### config.mk
export PLATFORM = asap7
export DESIGN_NAME = approx_error_monitor
export DESIGN_NICKNAME = d
export VERILOG_FILES = /design/src/rtl/approx_error_monitor.sv
export SDC_FILE = /design/constraint.sdc
export NUM_CORES = 1
export LEC_CHECK = 0
export BUFFER_PORTS_ARGS = -buffer_cell BUFx2_ASAP7_75t_R
export CAP_MARGIN = 5
export CORE_MARGIN = 1
export CORE_UTILIZATION = 59
export CORNER = BC
export DETAILED_ROUTE_END_ITERATION = 7
export GPL_TIMING_DRIVEN = 0
export PLACE_DENSITY_LB_ADDON = 0.15
export SYNTH_ARGS = -nofsm -noshare
export SYNTH_HDL_FRONTEND = slang
export SYNTH_SLANG_ARGS = --single-unit
export TNS_END_PERCENT = 5
### constraint.sdc
# times in ps, capacitances in fF
create_clock -name clk -period 500 [get_ports clk]
set_input_delay 25 -clock clk [delete_from_list [all_inputs] [get_ports clk]]
set_output_delay 25 -clock clk [all_outputs]
set_load 1 [all_outputs]
### src/rtl/approx_error_monitor.sv
// Windowed error-distance monitor for an approximate adder: measures |A+B - SUM|
// over WIN accepted samples and reports error count, maximum and saturating sum.
module approx_error_monitor #(
  parameter int N     = 8,
  parameter int WIN   = 256,
  parameter int SUM_W = 24
) (
  input  logic             clk,
  input  logic             rst_n,
  input  logic             start,
  input  logic             in_valid,
  output logic             in_ready,
  input  logic [N-1:0]     A,
  input  logic [N-1:0]     B,
  input  logic [N:0]       SUM,
  output logic             res_valid,
  input  logic             res_ready,
  output logic [15:0]      err_cnt,
  output logic [N:0]       max_ed,
  output logic [SUM_W-1:0] sum_ed,
  output logic             busy
);

  typedef enum logic [1:0] {IDLE, RUN, DRAIN, REPORT} state_t;

  // Accumulator add width: wide enough that sum_ed + ED cannot wrap before the clamp.
  localparam int              AW      = ((SUM_W > N + 1) ? SUM_W : N + 1) + 1;
  localparam logic [15:0]     LAST    = 16'(WIN - 1);
  localparam logic [SUM_W-1:0] SUM_MAX = {SUM_W{1'b1}};

  state_t         state;
  logic [15:0]    sample_cnt;
  logic           drain_cnt;
  logic           s1_valid;
  logic           s1_nz;
  logic [N:0]     s1_ed;

  logic           accept;
  logic [N:0]     exact;
  logic [N:0]     ed;
  logic [AW-1:0]  sum_ext;
  logic [SUM_W-1:0] sum_next;

  assign in_ready  = (state == RUN);
  assign res_valid = (state == REPORT);
  assign busy      = (state != IDLE);
  assign accept    = in_valid && in_ready;

  // NOTE: every variable assigned in always_comb gets a value on every path,
  // otherwise synthesis infers a latch.
  always_comb begin
    exact   = {1'b0, A} + {1'b0, B};
    ed      = (exact >= SUM) ? (exact - SUM) : (SUM - exact);
    sum_ext = AW'(sum_ed) + AW'(s1_ed);
    if (sum_ext > AW'(SUM_MAX)) sum_next = SUM_MAX;
    else                        sum_next = sum_ext[SUM_W-1:0];
  end

  // NOTE: sequential state uses non-blocking assignments only, so every
  // register samples the pre-edge values regardless of statement order.
  always_ff @(posedge clk) begin
    if (!rst_n) begin
      state      <= IDLE;
      sample_cnt <= '0;
      drain_cnt  <= 1'b0;
      s1_valid   <= 1'b0;
      s1_nz      <= 1'b0;
      s1_ed      <= '0;
      err_cnt    <= '0;
      max_ed     <= '0;
      sum_ed     <= '0;
    end else begin
      // Stage 1: register ED of the accepted sample.
      s1_valid <= accept;
      s1_ed    <= ed;
      s1_nz    <= |ed;

      // Stage 2: fold the stage-1 result into the window statistics.
      if (s1_valid) begin
        if (s1_nz)          err_cnt <= err_cnt + 16'd1;
        if (s1_ed > max_ed) max_ed  <= s1_ed;
        sum_ed <= sum_next;
      end

      case (state)
        IDLE: begin
          if (start) begin
            state      <= RUN;
            sample_cnt <= '0;
            err_cnt    <= '0;
            max_ed     <= '0;
            sum_ed     <= '0;
          end
        end
        RUN: begin
          if (accept) begin
            sample_cnt <= sample_cnt + 16'd1;
            if (sample_cnt == LAST) begin
              state     <= DRAIN;
              drain_cnt <= 1'b0;
            end
          end
        end
        DRAIN: begin
          // Two cycles let the last sample pass both pipeline stages.
          if (drain_cnt) state <= REPORT;
          drain_cnt <= 1'b1;
        end
        REPORT: begin
          if (res_ready) state <= IDLE;
        end
        default: state <= IDLE;
      endcase
    end
  end

endmodule

==> results of run 1 <==
layout by cell type (no fill, tap or decap), types with 2 or more instances in the layout:
cell        n
BUFx4       9
OR5x1       4
NOR2x1     13
OA221x2     2
AO32x1      3
NOR3x1      4
AOI211x1    2
OR4x1      13
AO221x1     9
OAI21x1    11
MAJx2      19
AND3x1     46
OR3x1      46
OR2x2      34
OA31x2      2
AND2x2     25
XNOR2x2    27
NAND2x1    50
OA211x2    31
OAI22x1     3
OA21x2     16
DFFHQNx1   79
AOI221x1    3
INVx1      88
BUFx24      2
FAx1        6
AO31x2      3
AO22x1      6
BUFx2     107
AO21x1     22
AND4x1     12
XOR2x2     11
AOI21x1    12
area by class of cell:
class	count	area, um^2	share of cell area [%]
sequential	79	23.0	26.1
clock inverter	2	0.190	0.215
inverter	88	3.85	4.36
multi-input combinational	444	48.9	55.4
tap	84	2.45	2.77
buffer	27	2.04	2.31
timing repair buffer	79	5.76	6.52
clock buffer	14	2.06	2.33
power breakdown:
part	switching (W)	total (W)	internal, W
Clock	0.0000883	0.000197	0.000109
Combinational	0.000121	0.000243	0.000122
Sequential	0.0000128	0.000270	0.000257
Total	0.000222	0.000710	0.000488
metal layers:
metal | vias up | global-route usage [%]
M6 | 0 | 0
M2 | 3094 | 20.5
M7 | - | 0
M3 | 275 | 20.3
M4 | 50 | 3.60
M5 | 0 | 2.86
M1 | 2367 | -
cells by family after synthesis:
kind of cell / Yosys count
AO/OA/AOI/OAI: 129
XOR/XNOR: 39
adder cells (fa/ha/maj): 25
buffers and inverters: 115
flip-flops: 79
AND/OR/NAND/NOR: 251
critical path: cells and delay by family:
family	cells	cell delay (ps)
AND/OR/NAND/NOR	2	35
AO/OA/AOI/OAI	7	163
buffers and inverters	5	105
adder cells (fa/ha/maj)	3	101
metrics by stage:
stage / instance area (um^2) / utilization, %
2_1_floorplan: 77.8 / -
3_3_place_gp: 86.0 / 66.3
3_5_place_dp: 86.0 / 66.3
4_1_cts: 88.3 / 68.0
5_1_grt: 88.3 / 68.0
6_report: 88.3 / 68.0
flip-flops by register name, indices dropped and copies added (netlist names):
name        flops
s1_nz           1
err_cnt        16
drain_cnt       1
sample_cnt     16
s1_ed           9
state           2
s1_valid        1
sum_ed         24
max_ed          9
worst paths after layout:
kind | start | to | slack (ps) | cells after the start
setup / recovery | A[0] | s1_ed[1] | 112 | 17
hold / removal | in_valid | s1_valid | 3 | 3
setup reg to reg | s1_ed[0] | sum_ed[23] | 148 | 14
hold reg to reg | s1_nz | err_cnt[0] | 48 | 2
==> results.json, run 1 <==
{
  "area_growth_pct": 13.4,
  "yosysWarnings": 1,
  "die_h_um": 13.5,
  "synth.most_common_cell": "INVx1",
  "first_iter_violations": 178,
  "dieWidth_um": 13.5,
  "clk_pin_slew_worst_paths_ps": 19,
  "cp_data_required_time_ps": 545,
  "synth_fp_nets": 674,
  "synth_seq_area_share_pct": 29.6,
  "netlist_instances": 638,
  "path_class": "in2reg",
  "grt_pass1_vias": 5414,
  "place_congestion": 0.536,
  "grt_max_degree": 14,
  "drcViolationCount": 0,
  "cts_buffer_depth": 2,
  "m4_length_um": 128,
  "finalNonFillerCells": 817,
  "rows": 42,
  "drt_pass1_iterations": 4,
  "cts_sinks": 79,
  "synth_top_area_share_pct": 29.6,
  "leakage_nw": 58.8,
  "fillers": 691,
  "drive_gt1_share_pct": 40.5,
  "ant_nets": 0,
  "m2_length_um": 520,
  "cp_max_fo": 10,
  "rsz0062_at_grt": "false",
  "dr_wl_m3_um": 716,
  "status": "finished, final reports clean",
  "syn-cell-area_um2": 77.8,
  "crit_chain": "BUFx2 -> NAND2x1 -> FAx1 -> INVx1 -> FAx1 -> INVx1 -> FAx1 -> INVx1 -> OA211x2 -> AO221x1 -> AO221x1 -> AO221x1 -> OA211x2 -> OA31x2 -> BUFx2 -> AND2x2 -> OA21x2",
  "synth_common_cells": "INVx1 (88), DFFHQNx1 (79), NAND2x1 (50)",
  "synth_area_leaders": "DFFHQNx1 (30%), NAND2x1 (5.6%), XNOR2x2 (5.6%)",
  "finalPower_w": 0.000710,
  "synth_fa_ha_area_share_pct": 4.78,
  "htreeDepth": 3,
  "finalCriticalPeriod_ps": 388,
  "finClkSkew_ps": 3.76,
  "io_pins": 82,
  "placedCellCount": 801,
  "hold_path.class": "in2reg",
  "core_area_um2": 130,
  "max_freq_mhz": 2580,
  "layout_setup_ws_ps": 112,
  "portBuffers": 79,
  "ctsResizeCount": 0,
  "ir_drop_uv": 2930,
  "fin_nets": 764,
  "whs_ps": 3.36,
  "postCtsSetupRepairBufs": 0,
  "maxSlewHeadroom_pct": 82.4,
  "synth_flop_cell": "DFFHQNx1",
  "ys_ff_latch": 79,
  "viasPerCell": 7.08,
  "drv_cap": 0,
  "synth_comb_area_leader": "simple AND/OR/NAND/NOR gates",
  "overflow": 0,
  "synth_top_area_cell": "DFFHQNx1",
  "grtUsageTotal_pct": 9.70,
  "async_flop_share_pct": 0,
  "finalSetupViolCount": 0,
  "finalCritPeriodShare_pct": 77.6,
  "pre_cts_ws_ps": 62.7,
  "slowest_stage": "FAx1",
  "die-area_um2": 182,
  "hpwl_mm": 1.12,
  "cts_buffers": 9,
  "finalMaxSlewViolations": 0,
  "vias": 5786,
  "power_density_mw_per_mm2": 8040,
  "avgSynthCellArea_um2": 0.122,
  "end_kind": "flop",
  "grt_pass1_wl_mm": 2.34,
  "yosys.cell_types.count": 41,
  "clk_latency_ps": 49,
  "num_antenna_cells": 0,
  "routedWlPerCell_um": 1.72,
  "wirelength_mm": 1.41,
  "synth-xor-area-share_pct": 8.06,
  "cp_slowest_stage_delay_ps": 48,
  "cts_hold_buffers": 0,
  "start_util_pct": 60.0,
  "setup_tns_ps": 0,
  "worstMarginPinSlew_ps": 56.3,
  "hold_viol": 0,
  "cts-root-buf": "BUFx4",
  "synth_compound_area_share_pct": 20.6,
  "top_layer_used": "M5",
  "cts_tree": "built",
  "start_kind": "primary input",
  "arrival_ps": 433,
  "synth_simple_gate_area_share_pct": 29.4
}
Note: power is estimated with default switching activity, not from simulation.
==> run 2, diff against run 1 <==
--- a/config.mk
+++ b/config.mk
@@ -5,10 +5,11 @@
 export SDC_FILE = /design/constraint.sdc
 export NUM_CORES = 1
 export LEC_CHECK = 0
+export ABC_AREA = 1
 export BUFFER_PORTS_ARGS = -buffer_cell BUFx2_ASAP7_75t_R
 export CAP_MARGIN = 5
 export CORE_MARGIN = 1
-export CORE_UTILIZATION = 59
+export CORE_UTILIZATION = 60
 export CORNER = BC
 export DETAILED_ROUTE_END_ITERATION = 7
 export GPL_TIMING_DRIVEN = 0
==> constraint.sdc (replaced) <==
# times in ps, capacitances in fF
create_clock -name clk -period 370 [get_ports clk]
set_input_delay 18.5 -clock clk [delete_from_list [all_inputs] [get_ports clk]]
set_output_delay 18.5 -clock clk [all_outputs]
set_load 1 [all_outputs]
==> run 2 against run 1 <==
Non-clock buffer count decreased by 3. Setup slack lost 54 ps. Core utilization rose by 1.0 points. Cell count increased by 16%. Clock skew decreased by 0.18 ps. Synthesized cell count increased by 19%. Design area grew 12%. Worst hold slack worse by 1.4 ps. Largest cell class unchanged.
==> results.json, run 2 <==
{
  "layout_commonest_cell": "INVx1",
  "cts_tree": "built",
  "rsz0062_at_grt": "false",
  "synth_area_leaders": "DFFHQNx1 (26%), AOI21x1 (8.4%), XOR2x2 (7.8%)",
  "synth_top_area_cell": "DFFHQNx1",
  "hold_path.class": "in2reg",
  "finalCritPeriodShare_pct": 84.3,
  "hpwl_mm": 1.29,
  "cp_max_fo": 10,
  "status": "finished, final reports clean",
  "vias": 6246,
  "drt_pass1_iterations": 3,
  "maxSlewHeadroom_pct": 80.9,
  "overflow": 0,
  "crit-reg2reg-capture": "sum_ed[20]",
  "core_area_um2": 144,
  "cts_buffer_depth": 2,
  "synth_top_area_share_pct": 26.0,
  "arrival_ps": 358,
  "synth_flop_cell": "DFFHQNx1",
  "start_kind": "flop",
  "clk_latency_ps": 49,
  "netlist_instances": 757,
  "worstReg2RegStart": "s1_ed[0]",
  "htreeDepth": 3,
  "drive_gt1_share_pct": 31.1,
  "hold_path_depth": 4,
  "rows": 44,
  "ctsResizeCount": 0,
  "regMostFlops": "sum_ed",
  "fillers": 787,
  "most-common-layout-cells": "INVx1 (126), BUFx2 (97), DFFHQNx1 (79)",
  "fin_nets": 887,
  "worstMarginPinSlew_ps": 61.0,
  "wirelength_mm": 1.51,
  "r2r_setup_slack_ps": 58,
  "drv_cap": 0,
  "routedWlPerCell_um": 1.60,
  "synth_fp_nets": 793,
  "path_class": "reg2reg",
  "syn-cell-area_um2": 88.7,
  "cts_sinks": 79,
  "finalCriticalPeriod_ps": 312,
  "die-area_um2": 201,
  "cts_buffers": 9,
  "ir_drop_uv": 3450,
  "area_growth_pct": 11.8,
  "async_flop_share_pct": 0,
  "cts-root-buf": "BUFx4",
  "place_congestion": 0.550,
  "portBuffers": 78,
  "avgSynthCellArea_um2": 0.117,
  "finalMaxSlewViolations": 0,
  "viasPerCell": 6.62,
  "die_h_um": 14.2,
  "synth_common_cells": "INVx1 (126), DFFHQNx1 (79), NAND2x1 (74)",
  "hp-start": "SUM[0]",
  "hold_viol": 0,
  "end_kind": "flop",
  "finalSetupViolCount": 0,
  "drcViolationCount": 0,
  "pre_cts_ws_ps": 55.1,
  "hold_end": "s1_ed[0]",
  "reg_top3": "sum_ed: 24 flops, err_cnt: 16 flops, sample_cnt: 16 flops",
  "layout_setup_ws_ps": 58.2,
  "synth.most_common_cell": "INVx1",
  "reg2regPathDepth": 15,
  "power_density_mw_per_mm2": 11900,
  "dieWidth_um": 14.2,
  "finClkSkew_ps": 3.58,
  "clk_pin_slew_worst_paths_ps": 19,
  "largest_register_ffs": 24,
  "grt_pass1_vias": 6185,
  "num_antenna_cells": 0,
  "yosys.cell_types.count": 34,
  "synth_seq_area_share_pct": 26.0,
  "first_iter_violations": 111,
  "grtUsageTotal_pct": 9.78,
  "cp_data_required_time_ps": 416,
  "yosysWarnings": 1,
  "max_freq_mhz": 3210,
  "io_pins": 82,
  "ys_ff_latch": 79,
  "grt_max_degree": 15,
  "leakage_nw": 64.4,
  "setup_tns_ps": 0,
  "grt_pass1_wl_mm": 2.59,
  "ant_nets": 0,
  "whs_ps": 1.99,
  "start_util_pct": 61.8
}
[run 2: cell types whose count changed after synthesis, moves of 12 or more]
| cell | previous run | this run |
|---|---|---|
| NOR2x1 | 13 | 69 |
| AOI21x1 | 12 | 64 |
| OR3x1 | 46 | 1 |
| INVx1 | 88 | 126 |
| AO21x1 | 22 | 56 |
| XOR2x2 | 11 | 43 |
| OAI21x1 | 11 | 39 |
| OR2x2 | 34 | 6 |
| NAND2x1 | 50 | 74 |
| OA211x2 | 31 | 11 |
| MAJx2 | 19 | 3 |
| XNOR2x2 | 27 | 11 |
| NAND2x2 | 0 | 14 |
| BUFx2 | 26 | 14 |
[run 2: worst max-delay path by stage]
| stage | start | end | slack [ps] |
|---|---|---|---|
| floorplan | s1_ed[0] | sum_ed[20] | 79 |
| global placement | s1_ed[0] | sum_ed[3] | 58 |
| detailed placement | s1_ed[0] | sum_ed[4] | 55 |
| CTS | s1_ed[0] | sum_ed[20] | 60 |
| global route | s1_ed[0] | sum_ed[20] | 47 |
| finish | s1_ed[0] | sum_ed[20] | 58 |
[run 2: per-layer routing]
layer / vias up / routed length, um / track usage (%)
M1: 2599 / - / -
M2: 3332 / 571 / 20.5
M3: 265 / 785 / 21.3
M4: 50 / 110 / 2.98
M5: 0 / 41 / 2.35
M6: 0 / 0 / 0
M7: - / 0 / 0
[run 2: final cells by class]
type	count	area (um^2)	share of cell area, %
Clock buffer	11	1.39	1.40
Sequential cell	79	23.0	23.2
Clock inverter	5	0.467	0.470
Buffer	20	1.78	1.79
Tap cell	88	2.57	2.59
Multi-Input combinational cell	527	58.1	58.6
Timing Repair Buffer	83	6.05	6.10
Inverter	131	5.82	5.86
[run 2: what timing repair did]
action	in CTS	in global routing
setup buffers	0	0
hold endpoints to repair	4	0
hold buffers	5	0
[run 2: critical path, cell delays in order (launching register included)]
cell and delay, ps:
DFFHQNx1 48, INVx1 17, NAND2x1 14, FAx1 22, OA21x2 24, AO21x1 21
NAND2x1 14, NAND2x1 10, OA21x2 23, NAND2x2 13, NOR2x2 13, NAND2x2 14
NOR2x1 11, AOI21x1 28, BUFx6f 25, AOI21x1 9
[run 2: logic make-up (layout without fill, tap and decap cells)]
logic type | count (synthesis) | count (layout) | synth area share (%)
compound gates | 202 | 202 | 24.7
xor+xnor | 54 | 54 | 9.76
fa+ha+maj | 9 | 9 | 1.82
buf+inv | 151 | 250 | 8.56
flops | 79 | 79 | 26.0
simple gates | 262 | 262 | 29.2
[run 2: where the power goes]
part	switching (W)	internal, W	total, W
combinational	0.000313	0.000244	0.000558
sequential	0.0000299	0.000369	0.000398
clock	0.000123	0.000104	0.000227
[run 2: per-stage QoR]
step	utilization [%]	power, W	cell area [um^2]	std cells
floorplan	-	0.000897	88.7	757
global placement	67.5	0.000961	97.0	923
detailed placement	67.5	0.000969	97.0	923
CTS	69.0	0.00119	99.2	944
global route	69.0	0.00122	99.2	944
finish	69.0	0.00118	99.2	944
==> run 3, diff against run 2 <==
--- a/config.mk
+++ b/config.mk
@@ -9,7 +9,7 @@
 export BUFFER_PORTS_ARGS = -buffer_cell BUFx2_ASAP7_75t_R
 export CAP_MARGIN = 5
 export CORE_MARGIN = 1
-export CORE_UTILIZATION = 60
+export CORE_UTILIZATION = 54
 export CORNER = BC
 export DETAILED_ROUTE_END_ITERATION = 7
 export GPL_TIMING_DRIVEN = 0
==> constraint.sdc (replaced) <==
# times in ps, capacitances in fF
create_clock -name clk -period 284 [get_ports clk]
set_input_delay 14.2 -clock clk [delete_from_list [all_inputs] [get_ports clk]]
set_output_delay 14.2 -clock clk [all_outputs]
set_load 1 [all_outputs]
==> run 3 against run 2 <==
Core utilization decreased by 6.3 points. Sequential cell count unchanged. Worst hold slack improved by 0.62 ps. Sequential power increased by 31%. Setup slack got worse by 50 ps. Critical path depth unchanged. Count of clock-buffer cells in the layout increased by 3. Clock power increased by 56%. Via count increased by 0.40%. Critical endpoint is now sum_ed[17]. Largest power group unchanged.
==> results.json, run 3 (synthesis results as in run 2) <==
{
  "status": "finished, final reports clean",
  "fillers": 893,
  "drcViolationCount": 0,
  "power_density_mw_per_mm2": 15900,
  "cts_tree": "built",
  "cp_max_fo": 10,
  "finalMaxSlewViolations": 0,
  "crit_chain": "INVx2 -> NAND2x2 -> FAx1 -> OA21x2 -> AO21x2 -> NAND2x1 -> NAND2x1 -> OA21x2 -> NAND2x2 -> NOR2x2 -> NAND2x2 -> NOR2x1 -> AOI21x1 -> BUFx6f -> AOI21x1",
  "critPathTopFamily": "compound AO/OA/AOI/OAI gates",
  "finalPower_w": 0.00161,
  "finalSetupViolCount": 0,
  "cp_data_required_time_ps": 331,
  "clk_latency_ps": 47,
  "overflow": 0,
  "path_depth": 15,
  "clk_pin_slew_worst_paths_ps": 19,
  "leakage_nw": 66.9,
  "cts_buffer_depth": 2,
  "die-area_um2": 220,
  "max_freq_mhz": 3630,
  "num_antenna_cells": 0,
  "start_kind": "flop",
  "slowest_stage": "DFFHQNx1",
  "first_iter_violations": 116,
  "core_area_um2": 162,
  "grt_pass1_wl_mm": 2.59,
  "drt_pass1_iterations": 3,
  "placedCellCount": 929,
  "wirelength_mm": 1.55,
  "rows": 47,
  "most-common-layout-cells": "INVx1 (124), BUFx2 (99), DFFHQNx1 (79)",
  "worstMarginPinSlew_ps": 61.1,
  "area_growth_pct": 14.3,
  "largest_register_ffs": 24,
  "portBuffers": 78,
  "maxSlewHeadroom_pct": 80.9,
  "layout_commonest_cell": "INVx1",
  "cp.buffers_inverters": 2,
  "finish.utilization_pct": 62.7,
  "arrival_ps": 322,
  "dieWidth_um": 14.8,
  "finalCritPeriodShare_pct": 97.0,
  "grt_pass1_vias": 6161,
  "hold_viol": 0,
  "grtUsageTotal_pct": 8.95,
  "ant_nets": 0,
  "htreeDepth": 3,
  "rsz0062_at_grt": "true",
  "finClkSkew_ps": 3.42,
  "path_class": "reg2reg",
  "dr_wl_m3_um": 805,
  "reg_top3": "sum_ed: 24 flops, err_cnt: 16 flops, sample_cnt: 16 flops",
  "finalNonFillerCells": 967,
  "regMostFlops": "sum_ed",
  "ir_drop_uv": 4780,
  "fin_nets": 904,
  "grt_max_degree": 14,
  "hpwl_mm": 1.29,
  "viasPerCell": 6.49,
  "m4_length_um": 102,
  "finalCriticalPeriod_ps": 275,
  "drv_cap": 0,
  "vias": 6271,
  "reg2regPathDepth": 15,
  "m2_length_um": 603,
  "cts_sinks": 79,
  "routedWlPerCell_um": 1.60,
  "start_util_pct": 54.9,
  "layout_setup_ws_ps": 8.52,
  "place_congestion": 0.564,
  "cts_buffers": 9,
  "io_pins": 82,
  "cts-root-buf": "BUFx4",
  "critPathMostFrequentCell": "NAND2x2",
  "pre_cts_ws_ps": -24.5,
  "hold_path_depth": 4,
  "end_kind": "flop",
  "drive_gt1_share_pct": 32.9,
  "die_h_um": 14.8,
  "hold_path.class": "in2reg",
  "cp_slowest_stage_delay_ps": 43
}
## run 3: cell types whose count changed in the layout (fill, tap and decap cells not counted), sizes merged
cell,before,now
BUF,114,134
INV,136,133
## run 3: layer usage
layer	share of wire [%]	track usage, %	up-vias
M5	2.5	2.03	0
M6	0	0	0
M7	0	0	-
M4	6.6	2.88	48
M3	52	19.3	204
M1	-	-	2633
M2	39	18.9	3386
## run 3: power breakdown
| group | leakage, nW | internal [W] | switching [W] |
|---|---|---|---|
| clock | 2.00 | 0.000202 | 0.000153 |
| sequential | 12.9 | 0.000480 | 0.0000392 |
| combinational | 51.9 | 0.000323 | 0.000410 |
| total | 66.9 | 0.00101 | 0.000602 |
## run 3: cell type report
cell class	instances	area (um^2)	share of cell area (%)
multi-input combinational	527	58.2	57.4
sequential	79	23.0	22.7
buffer	20	1.78	1.75
clock buffer	14	2.13	2.10
inverter	131	5.85	5.76
tap	94	2.74	2.70
timing repair buffer	100	7.52	7.42
clock inverter	2	0.175	0.173
## run 3: path summary, 6_finish.rpt
path	startpoint	end	slack [ps]
min reg2reg	sample_cnt[4]	sample_cnt[4]	36
max reg2reg	sum_ed[0]	sum_ed[17]	9
min	in_valid	s1_valid	3
max	sum_ed[0]	sum_ed[17]	9
## run 3: tightest hold or removal path, cell delays in order
cell    delay [ps]
BUFx2           10
BUFx2           14
BUFx2           13
AND3x1          11
## run 3: what timing repair did
item,4_1_cts,5_1_grt
hold endpoints to repair,5,0
gates resized for setup,0,3
pin swaps,5,9
gates cloned,0,1
endpoints found under the setup margin,21,23
hold buffers,6,0
setup buffers,6,9
## run 3: through the flow
stage | setup TNS [ps] | hold WS [ps] | instance area [um^2]
after floorplan | -8.63 | 14.2 | 88.8
after global placement | -489 | 30.6 | 97.2
after detailed placement | -564 | 30.6 | 97.2
after CTS | 0 | 1.32 | 100
after global routing | -43.3 | 0.426 | 101
final | 0 | 2.61 | 101
